==> src/rtl/serial_cmp_pkg.sv <==
// Shared verdict encodings for the bit-serial comparator lanes.
package serial_cmp_pkg;

    typedef logic [1:0] cmp_state_t;

    localparam cmp_state_t SAME      = 2'b00;
    localparam cmp_state_t A_GREATER = 2'b01;
    localparam cmp_state_t B_GREATER = 2'b10;

endpackage

==> src/rtl/serial_cmp_lane.sv <==
// One comparator lane: MSB-first verdict register plus selection of the
// larger/smaller operand bit for the current beat.
module serial_cmp_lane
    import serial_cmp_pkg::*;
(
    input  logic       clk,
    input  logic       reset,
    input  logic       ai,
    input  logic       bi,
    input  logic       accept,
    input  logic       first_bit,
    input  logic       sign_bit,
    input  logic       sel_min,
    output cmp_state_t state,
    output cmp_state_t next_state,
    output logic       out_bit
);

    cmp_state_t state_q;
    cmp_state_t state_d;
    cmp_state_t eval_from;
    cmp_state_t eval_state;

    always_comb begin
        // A frame's first beat ignores whatever verdict the previous frame left.
        eval_from  = first_bit ? SAME : state_q;
        eval_state = eval_from;
        if ((eval_from == SAME) && (ai != bi)) begin
            // On a two's-complement sign bit a set bit means the smaller value.
            if (ai ^ sign_bit) begin
                eval_state = A_GREATER;
            end else begin
                eval_state = B_GREATER;
            end
        end

        state_d = accept ? eval_state : state_q;

        case (eval_state)
            A_GREATER: out_bit = sel_min ? bi : ai;
            B_GREATER: out_bit = sel_min ? ai : bi;
            default:   out_bit = ai;
        endcase
    end

    always_ff @(posedge clk) begin
        if (!reset) begin
            state_q <= SAME;
        end else begin
            state_q <= state_d;
        end
    end

    assign state      = state_q;
    assign next_state = state_d;

endmodule

==> src/rtl/serial_cmp_sel.sv <==
// Multi-lane bit-serial MSB-first magnitude comparator/selector with framing,
// min/max selection, signed mode, per-frame verdicts and framing errors.
module serial_cmp_sel
    import serial_cmp_pkg::*;
#(
    parameter int N_LANES = 4,
    parameter int W       = 8,
    parameter int SIGNED  = 0
) (
    input  logic                   clk,
    input  logic                   reset,
    input  logic                   in_valid,
    input  logic                   sof,
    input  logic                   mode_min,
    input  logic [N_LANES-1:0]     ai,
    input  logic [N_LANES-1:0]     bi,
    output logic [N_LANES-1:0]     out,
    output logic                   out_valid,
    output logic                   done,
    output logic [2*N_LANES-1:0]   result,
    output logic                   frame_err,
    output logic [2*N_LANES-1:0]   dbg_state
);

    localparam int             CW       = $clog2(W);
    localparam logic [CW-1:0]  LAST_IDX = CW'(W - 1);

    logic [CW-1:0]          cnt_q, cnt_d;
    logic                   active_q, active_d;
    logic                   mode_q, mode_d;
    logic [N_LANES-1:0]     out_q, out_d;
    logic                   out_valid_q, out_valid_d;
    logic                   done_q, done_d;
    logic [2*N_LANES-1:0]   result_q, result_d;
    logic                   frame_err_q, frame_err_d;

    logic                   sof_beat;
    logic                   accept;
    logic [CW-1:0]          bit_idx;
    logic                   last_beat;
    logic                   sel_min;
    logic                   sign_bit;
    logic [N_LANES-1:0]     lane_out;
    logic [2*N_LANES-1:0]   lane_next;
    logic [2*N_LANES-1:0]   lane_state;

    for (genvar k = 0; k < N_LANES; k++) begin : g_lane
        serial_cmp_lane u_lane (
            .clk        (clk),
            .reset      (reset),
            .ai         (ai[k]),
            .bi         (bi[k]),
            .accept     (accept),
            .first_bit  (sof_beat),
            .sign_bit   (sign_bit),
            .sel_min    (sel_min),
            .state      (lane_state[2*k +: 2]),
            .next_state (lane_next[2*k +: 2]),
            .out_bit    (lane_out[k])
        );
    end

    always_comb begin
        sof_beat  = in_valid & sof;
        accept    = in_valid & (sof | active_q);
        bit_idx   = sof ? '0 : cnt_q;
        last_beat = accept && (bit_idx == LAST_IDX);
        // The sof beat already obeys the mode it carries.
        sel_min   = sof_beat ? mode_min : mode_q;
        sign_bit  = (SIGNED != 0) && (bit_idx == '0);

        cnt_d    = cnt_q;
        active_d = active_q;
        mode_d   = mode_q;
        if (sof_beat) begin
            mode_d = mode_min;
        end
        if (accept) begin
            cnt_d    = last_beat ? '0 : bit_idx + CW'(1);
            active_d = !last_beat;
        end

        out_valid_d = accept;
        out_d       = accept ? lane_out : out_q;
        done_d      = last_beat;
        result_d    = last_beat ? lane_next : result_q;
        // Active implies a nonzero index, so sof here always aborts a frame.
        frame_err_d = in_valid & ((sof & active_q) | (~sof & ~active_q));
    end

    always_ff @(posedge clk) begin
        if (!reset) begin
            cnt_q       <= '0;
            active_q    <= 1'b0;
            mode_q      <= 1'b0;
            out_q       <= '0;
            out_valid_q <= 1'b0;
            done_q      <= 1'b0;
            result_q    <= '0;
            frame_err_q <= 1'b0;
        end else begin
            cnt_q       <= cnt_d;
            active_q    <= active_d;
            mode_q      <= mode_d;
            out_q       <= out_d;
            out_valid_q <= out_valid_d;
            done_q      <= done_d;
            result_q    <= result_d;
            frame_err_q <= frame_err_d;
        end
    end

    assign out       = out_q;
    assign out_valid = out_valid_q;
    assign done      = done_q;
    assign result    = result_q;
    assign frame_err = frame_err_q;
    assign dbg_state = lane_state;

endmodule

==> config.mk <==
export PLATFORM = asap7
export DESIGN_NAME = serial_cmp_sel
export DESIGN_NICKNAME = d
export VERILOG_FILES = /design/src/rtl/serial_cmp_pkg.sv /design/src/rtl/serial_cmp_lane.sv /design/src/rtl/serial_cmp_sel.sv
export SDC_FILE = /design/constraint.sdc
export NUM_CORES = 1
export LEC_CHECK = 0
export ABC_AREA = 0
export BUFFER_PORTS_ARGS = -buffer_cell BUFx2_ASAP7_75t_R
export CAP_MARGIN = 20
export CELL_PAD_IN_SITES_DETAIL_PLACEMENT = 1
export CELL_PAD_IN_SITES_GLOBAL_PLACEMENT = 1
export CORE_MARGIN = 1
export CORE_UTILIZATION = 44
export CORNER = BC
export CTS_BUF_LIST = BUFx8_ASAP7_75t_R
export DETAILED_ROUTE_END_ITERATION = 10
export GPL_TIMING_DRIVEN = 0
export PLACE_DENSITY = 0.83
export REMOVE_ABC_BUFFERS = 1
export SLEW_MARGIN = 15
export SYNTH_ARGS = -nofsm -noshare
export SYNTH_HDL_FRONTEND = slang
export SYNTH_SLANG_ARGS = --single-unit
==> constraint.sdc <==
# times in ps, capacitances in fF
create_clock -name clk -period 220 [get_ports clk]
set_clock_uncertainty 10 [all_clocks]
set_input_delay 33 -clock clk [delete_from_list [all_inputs] [get_ports clk]]
set_output_delay 33 -clock clk [all_outputs]
set_load 5 [all_outputs]
==> impl_metrics.tcl, run 1 <==
set metrics [dict create \
    synth-seq-cells 28 \
    core_area_um2 47.4 \
    grt_start_max_net_pins 26 \
    ys_warn_count 1 \
    grt_pass1_vias 1650 \
    vias 1666 \
    ant_nets 0 \
    cts_resized 0 \
    pin_count 36 \
    arrival_ps 236 \
    routed_via_density 6.51 \
    max_slew_margin_pct 63.5 \
    root_buffer "BUFx8" \
    cts_setup_buffers 0 \
    worstSetupStartpoint "cnt_q[0]" \
    register_area_um2 8.16 \
    die_area_um2 82.6 \
    syn-mean-instance-area_um2 0.123 \
    holdCritPathClass "in2reg" \
    first_iter_violations 36 \
    cp_max_fo 18 \
    holdCritStartpoint "bi[0]" \
    syn_to_final_growth_pct 15.2 \
    final_util_pct 53.7 \
    wl_m3_um 229 \
    yosysTopAreaCell "DFFHQNx1" \
    synth_top_area_share_pct 36.9 \
    synthesis.area_um2 22.1 \
    start_util_pct 46.6 \
    cts_buffer_depth 2 \
    numPortBuffers 35 \
    cpMaxStageDelayCell "OR4x1" \
    routed.top_layer "M5" \
    cts.sinks 28 \
    placedCellCount 253 \
    dr_wl_m4_um 34 \
    worstHoldPathCells 4 \
    drc_errors 0 \
    rr_worst_depth 3 \
    p_leak_nw 15.4 \
    overflow 0 \
    clock_latency_ps 36 \
    final_net_count 221 \
    worstPathCellList "OR3x1, OR4x1, OA211x2" \
    grt_util_all_layers_pct 7.30 \
    setup_viol 0 \
    n_fill_cell 353 \
    fin_ws_ps 8.67 \
    cp-start-kind "flip-flop" \
    fin_crit_ps 211 \
    max_cap_viol_count 0 \
    clkTransAtPathRegs_ps 15 \
    worstReg2RegStart "cnt_q[0]" \
    p_total_uw 397 \
    stdcell_count 256 \
    status "completed" \
    max_stage_delay_ps 70 \
    endpoint_kind "flip-flop" \
    hold_end "g_lane[0].u_lane.state[0]" \
    r2r_setup_slack_ps 9 \
    cts_hold_buffers 0 \
    timing.rr.end "active_q" \
    cts_made_buffers 3 \
    tightest_slew_ps 117 \
    ys_types 25 \
    syn_inst 179 \
    worst_hold_slack_ps 21.5 \
    wl_um 462 \
    firstDrtPassIters 4 \
    die_x_um 9.09 \
    cts_max_level 1 \
    grt_pass1_wl_um 744 \
    critPathRequiredTime_ps 245 \
    ys_seq_area_share_pct 36.9 \
    multi_input_area_um2 11.4 \
    wl_m2_um 175 \
    preCtsSetupSlack_ps -7.92 \
    slew_viol_final 0 \
    dpl.hpwl_um 339 \
    ys.flop_type "DFFHQNx1" \
    drive_gt1_share_pct 38.3 \
    hold_viol_final 0 \
    synth_area_leaders "DFFHQNx1 37%, OA211x2 11%, INVx1 6.3%" \
    fmax_mhz 4730 \
    num_antenna_cells 0 \
    gp_congestion 0.489 \
    async_reset_ff_share_pct 0 \
    routedWlPerCell_um 1.80 \
    period_share_pct 96.1 \
    rows 25 \
    p_per_area_nw_per_um2 15600 \
    rsz0062_at_grt "no" \
    ir_drop_mv 3.67 \
    die_h_um 9.09 \
    cts_tree "built" \
    critical_path_class "reg2reg" \
]
[sequential cells by signal (all words and copies together), names as in the netlist]
register and flops:
cnt_q 3, g_lane.u_lane.state 8, out_valid 1, frame_err 1, active_q 1, out 4
mode_q 1, result 8, done 1
[worst max path at each step]
stage and to:
3_5_place_dp active_q, 5_1_grt result[0], 6_report active_q, 2_1_floorplan active_q, 3_3_place_gp active_q, 4_1_cts active_q
[routing by layer]
metal / global-route usage [%] / vias up
M7: 0 / -
M3: 15.6 / 68
M5: 2.87 / 0
M4: 2.22 / 28
M2: 14.5 / 881
M6: 0 / 0
M1: - / 689
[stage by stage]
step | instance area (um2) | setup TNS [ps]
final | 25.5 | 0
after global routing | 25.5 | 0
after CTS | 25.5 | 0
after detailed placement | 24.9 | -27.1
after global placement | 24.9 | -9.24
after floorplan | 20.9 | 0
[final cells by class]
| cell class | instances | share of cell area, % |
|---|---|---|
| Sequential cell | 28 | 32.1 |
| Multi-Input combinational cell | 108 | 44.6 |
| Clock buffer | 3 | 2.06 |
| Inverter | 32 | 5.50 |
| Tap cell | 50 | 5.73 |
| Timing Repair Buffer | 35 | 10.0 |
[critical path, delay by kind of cell, from the launching register on]
family / cells / cell delay (ps)
simple gates: 2 / 96
compound gates: 1 / 52
flops: 1 / 52
[power breakdown]
part / leakage [nW] / switching [mW] / internal [mW] / total [mW]
sequential: 4.59 / 0.00425 / 0.200 / 0.204
combinational: 10.3 / 0.0399 / 0.0316 / 0.0716
clock: 0.457 / 0.0589 / 0.0624 / 0.121
[cell usage in the layout (no fill, tap or decap)]
master and n:
DFFHQNx1 28, AO32x1 4, AND3x1 7, AO21x1 9, NOR2x1 3, OR4x1 1
XOR2x2 1, AND2x2 9, OAI21x1 6, INVx1 32, OR5x1 5, NAND2x1 10
OA21x2 9, AOI21x1 1, OA211x2 21, AND2x4 1, AO221x1 4, NAND3x1 1
AND4x1 5, OR3x1 7, AO22x1 4, BUFx8 3, BUFx2 35
[cells in the mapped netlist (all sizes together) (4+ instances only)]
library cell   n
AO221          4
AND2          10
OA211         21
OAI21          6
OR3            7
AO32           4
OA21           9
AND4           5
NAND2         10
BUF           11
AO22           4
AND3           7
OR5            5
AO21           9
INV           32
DFFHQN        28
[kinds of logic (layout without fill, tap and decap cells)]
logic type / Yosys count / count (layout) / share of synthesized area (%)
AOI/OAI and AO/OA: 58 / 58 / 29.6
xor gates and xnor gates: 1 / 1 / 0.726
buffers and inverters: 43 / 70 / 11.7
DFF: 28 / 28 / 36.9
and+or+nand+nor: 49 / 49 / 21.0
Note: power is estimated with default switching activity, not from simulation.
==> inputs of run 2 (changes only) <==
ABC_AREA = 1   (was 0)
CORE_UTILIZATION = 45   (was 44)
PLACE_DENSITY = 0.84   (was 0.83)
SETUP_SLACK_MARGIN = 50.0   (was default)
==> run 2 against run 1 <==
Net effect: combinational power grew 120%; die area grew 16%; sequential cell count is the same; register-to-register slack gained 42 ps; critical endpoint is now result[2]; highest routed layer unchanged; global-route usage shrank 0.58 points; worst hold slack lost 18 ps; synthesized cell count grew 32%; clock power grew 7%.
==> impl_metrics.tcl, run 2 <==
set metrics [dict create \
    vias 1985 \
    status "completed" \
    cts_max_level 1 \
    p_per_area_nw_per_um2 15400 \
    p_leak_nw 18.9 \
    arrival_ps 187 \
    syn-mean-instance-area_um2 0.115 \
    period_share_pct 77.0 \
    synth_compound_area_share_pct 32.0 \
    die_x_um 9.77 \
    ys.flop_type "DFFHQNx1" \
    dr_wl_m4_um 28 \
    grt_pass1_wl_um 843 \
    final_net_count 293 \
    overflow 0 \
    holdCritPathClass "in2reg" \
    layout_common_cells "52 x INVx1, 43 x AOI21x1, 33 x BUFx2" \
    synth_comb_area_leader "compound AO/OA/AOI/OAI gates" \
    ys_seq_area_share_pct 30.0 \
    seqPwrFrac_pct 42.6 \
    clkTransAtPathRegs_ps 17 \
    ys_types 24 \
    stdcell_count 335 \
    drc_errors 0 \
    grt_pass1_vias 1927 \
    first_iter_violations 28 \
    p_sw_uw 171 \
    pwr-share-clk_pct 25.9 \
    setup_tns_ps 0 \
    preCtsSetupSlack_ps -52.2 \
    p_total_uw 498 \
    die_area_um2 95.5 \
    max_cap_viol_count 0 \
    hold_viol_final 0 \
    ant_nets 0 \
    wl_um 525 \
    setup_viol 0 \
    routed_via_density 5.93 \
    max_stage_delay_ps 40 \
    grt_util_all_layers_pct 6.72 \
    swShare_pct 34.2 \
    grt_start_max_net_pins 17 \
    die_h_um 9.77 \
    worstPathCellList "INVx1, OAI21x1, BUFx6f, AND2x2, AO21x1, NOR2x1, INVx2, AOI21x1" \
    routedWlPerCell_um 1.57 \
    clock_latency_ps 36 \
    yosysTopAreaCell "DFFHQNx1" \
    synth-xor-area-share_pct 0.590 \
    fin_crit_ps 169 \
    cpMaxStageDelayCell "DFFHQNx1" \
    numPortBuffers 35 \
    start_util_pct 46.6 \
    wl_m2_um 218 \
    crit_family "compound AO/OA/AOI/OAI gates" \
    drive_gt1_share_pct 30.1 \
    p_int_uw 328 \
    fin_ws_ps 50.6 \
    root_buffer "BUFx8" \
    fmax_mhz 5900 \
    critical_path_class "reg2reg" \
    core_area_um2 58.4 \
    wl_m3_um 262 \
    pin_count 36 \
    n_fill_cell 467 \
    slew_viol_final 0 \
    async_reset_ff_share_pct 0 \
    synth_most_common_cell "INVx1" \
    syn_inst 237 \
    tightest_slew_ps 111 \
    cts_made_buffers 3 \
    num_antenna_cells 0 \
    synth-seq-cells 28 \
    gp_congestion 0.510 \
    synth-simple-area-share_pct 22.1 \
    max_slew_margin_pct 65.2 \
    rows 28 \
    synth_top_area_share_pct 30.0 \
    synthAdderAreaFrac_pct 0 \
    rsz0062_at_grt "yes" \
    pwr-share-comb_pct 31.5 \
    cts.sinks 28 \
    path_buf_inv 3 \
    ys_warn_count 1 \
    cp_max_fo 5 \
    ir_drop_mv 3.92 \
    cp-start-kind "flip-flop" \
    cts_buffer_depth 2 \
    syn_to_final_growth_pct 18.7 \
    cts_tree "built" \
    dpl.hpwl_um 372 \
    netlist_top_cells_count "52 x INVx1, 43 x AOI21x1, 28 x DFFHQNx1, 26 x NOR2x1, 17 x AO21x1" \
    placedCellCount 318 \
    layout_commonest_cell "INVx1" \
    synth_area_leaders "DFFHQNx1 30%, AOI21x1 18%, INVx1 8.4%" \
    post_dp_cell_area_um2 30.0 \
    endpoint_kind "flip-flop" \
    postLayoutCellArea_um2 32.3 \
    firstDrtPassIters 2 \
    synthesis.area_um2 27.2 \
    critPathRequiredTime_ps 237 \
]
-- run 2: area by class of cell --
cell class	count	area (um2)	share of cell area, %
multi-input cells	139	15.1	46.8
flip-flops and latches	28	8.16	25.3
repair buffers	48	4.01	12.4
inverters	60	2.77	8.59
well taps	56	1.63	5.06
clock buffers	3	0.525	1.63
clock inverters	1	0.0729	0.226
-- run 2: worst paths after layout --
path	endpoint	from	cells past startpoint	slack, ps
min reg2reg	result[7]	result[7]	2	36
max reg2reg	result[2]	active_q	8	51
min	done	reset	2	3
max	result[2]	active_q	8	51
-- run 2: power groups by stage --
stage | clock network (mW) | registers, mW | logic, mW
2_1_floorplan | 0 | 0.218 | 0.111
3_3_place_gp | 0 | 0.219 | 0.141
3_5_place_dp | 0 | 0.219 | 0.142
4_1_cts | 0.130 | 0.212 | 0.153
5_1_grt | 0.134 | 0.213 | 0.164
6_report | 0.129 | 0.212 | 0.157
-- run 2: stage by stage --
stage,hold WS (ps),utilization [%]
finish,3.06,55.3
detailed placement,30.6,51.3
floorplan,23.0,-
CTS,2.58,54.4
global route,3.21,55.3
global placement,30.2,51.3
-- run 2: cell families after synthesis --
kind of cell / after synthesis
flip-flops: 28
XOR/XNOR: 1
AO/OA/AOI/OAI: 80
AND/OR/NAND/NOR: 58
buffers and inverters: 70
-- run 2: metal layers --
metal,global-route usage [%],share of wire [%],vias up
M1,-,-,815
M2,15.1,42,1080
M3,13.8,50,73
M4,1.30,5.3,17
M5,2.40,2.7,0
M6,0,0,0
M7,0,0,-
-- run 2: what timing repair did --
item / in CTS / in global routing
setup buffers: 10 / 2
cloned: 0 / 1
setup endpoints to repair: 25 / 7
resized for setup: 6 / 5
pin swaps: 1 / 0
hold buffers: 0 / 0
==> inputs of run 3 (changes only) <==
clock period = 180 ps   (was 220 ps; I/O delays follow)
==> run 3 against run 2 <==
Net effect: final cell count grew 3.6%; global-route usage grew 0.59 points; worst setup slack lost 41 ps; sequential power grew 23%; first-iteration DRC count shrank 32%; worst hold slack lost 0.16 ps; design area grew 5.2%; non-clock buffer count grew 10; total power grew 26%; clock power grew 24%; critical path type unchanged; routed wire length grew 7.8%; critical path depth shrank 1.
==> impl_metrics.tcl, run 3 (same netlist as run 2, synthesis figures left out) <==
set metrics [dict create \
    status "completed" \
    cp-start-kind "flip-flop" \
    grt_util_all_layers_pct 7.31 \
    num_antenna_cells 0 \
    slew_viol_final 0 \
    holdCritStartpoint "ai[3]" \
    wl_um 566 \
    clock_latency_ps 36 \
    max_cap_viol_count 0 \
    worstPathCellList "INVx1, OAI21x1, BUFx3, BUFx6f, AO21x1, AO21x1, AOI21x1" \
    critical_path.most_common_cell "AO21x1" \
    fmax_mhz 5880 \
    syn_to_final_growth_pct 24.9 \
    routed_via_density 5.95 \
    hold_end "out[3]" \
    layout_commonest_cell "INVx1" \
    routedWlPerCell_um 1.63 \
    endpoint_kind "flip-flop" \
    grt_pass1_vias 2026 \
    ir_drop_mv 4.76 \
    layout_common_cells "52 x INVx1, 43 x AOI21x1, 34 x BUFx3" \
    first_iter_violations 19 \
    ant_nets 0 \
    drc_errors 0 \
    clkTransAtPathRegs_ps 15 \
    postLayoutCellArea_um2 34.0 \
    timing.rr.end "result[3]" \
    grt_pass1_wl_um 901 \
    p_per_area_nw_per_um2 18400 \
    grt_start_max_net_pins 17 \
    stdcell_count 347 \
    cpMaxStageDelayCell "DFFHQNx1" \
    die_area_um2 95.5 \
    cts_max_level 1 \
    holdCritPathClass "in2reg" \
    pin_count 36 \
    critPathRequiredTime_ps 197 \
    overflow 0 \
    p_leak_nw 21.0 \
    fin_crit_ps 170 \
    arrival_ps 187 \
    rsz0062_at_grt "yes" \
    gp_congestion 0.510 \
    die_h_um 9.77 \
    setup_viol 0 \
    period_share_pct 94.5 \
    cts_made_buffers 3 \
    drive_gt1_share_pct 33.7 \
    die_x_um 9.77 \
    rr_worst_depth 7 \
    worstHoldPathCells 3 \
    tightest_slew_ps 114 \
    max_stage_delay_ps 40 \
    dpl.hpwl_um 372 \
    r2r_setup_slack_ps 10 \
    core_area_um2 58.4 \
    firstDrtPassIters 2 \
    hold_viol_final 0 \
    root_buffer "BUFx8" \
    worstReg2RegStart "active_q" \
    cp_max_fo 5 \
    max_slew_margin_pct 64.5 \
    cts.sinks 28 \
    final_net_count 305 \
    critical_path_class "reg2reg" \
    placedCellCount 318 \
    numPortBuffers 35 \
    post_dp_cell_area_um2 30.0 \
    cts_buffer_depth 2 \
    rows 28 \
    cts_tree "built" \
    start_util_pct 46.6 \
    vias 2064 \
    worstSetupStartpoint "active_q" \
]
[run 3: cell count changes in the layout (fill, tap and decap cells not counted), sizes merged]
| cell | before | now |
|---|---|---|
| BUF | 51 | 61 |
| AO21 | 17 | 18 |
| OR2 | 1 | 2 |
[run 3: worst max-delay path by stage]
stage	end	slack, ps
finish	result[3]	10
global route	result[5]	5
floorplan	active_q	-24
global placement	active_q	-86
detailed placement	active_q	-86
CTS	result[0]	12
[run 3: worst max-delay path, delay by kind of cell (launching register included)]
family                 cells  cell delay [ps]
AO/OA/AOI/OAI              4               59
buffers and inverters      3               50
flip-flops                 1               40
[run 3: routing by layer]
| metal | GRT usage [%] | wire length (um) |
|---|---|---|
| M4 | 1.47 | 30 |
| M5 | 2.93 | 17 |
| M6 | 0 | 0 |
| M3 | 15.4 | 296 |
| M2 | 15.6 | 221 |
| M7 | 0 | 0 |
[run 3: area by class of cell]
type | count | area [um2]
flip-flops and latches | 28 | 8.18
inverters | 60 | 2.77
multi-input cells | 141 | 15.3
fillers | 470 | 24.4
clock inverters | 1 | 0.0729
clock buffers | 3 | 0.525
well taps | 56 | 1.63
repair buffers | 58 | 5.45
[run 3: per-stage QoR]
stage / setup WS [ps] / setup TNS, ps / power (mW) / hold slack, ps / utilization [%]
floorplan: -23.6 / -213 / 0.402 / 17.0 / -
global placement: -86.0 / -1545 / 0.439 / 30.2 / 51.3
detailed placement: -86.2 / -1537 / 0.441 / 30.6 / 51.3
CTS: 12.1 / 0 / 0.620 / 3.29 / 57.1
global route: 4.79 / 0 / 0.643 / 3.08 / 58.2
finish: 9.83 / 0 / 0.626 / 2.91 / 58.2
[run 3: power breakdown]
group	switching, mW	total [mW]	internal [mW]
Sequential	0.0105	0.260	0.249
Combinational	0.123	0.206	0.0834
Clock	0.0807	0.160	0.0791
[run 3: what timing repair did]
item | CTS | global route
setup endpoints to repair | 49 | 48
gates resized for setup | 40 | 4
cloned | 1 | 2
setup buffers | 16 | 3
hold buffers | 3 | 0
hold endpoints to repair | 5 | 0
pin swaps | 1 | 6
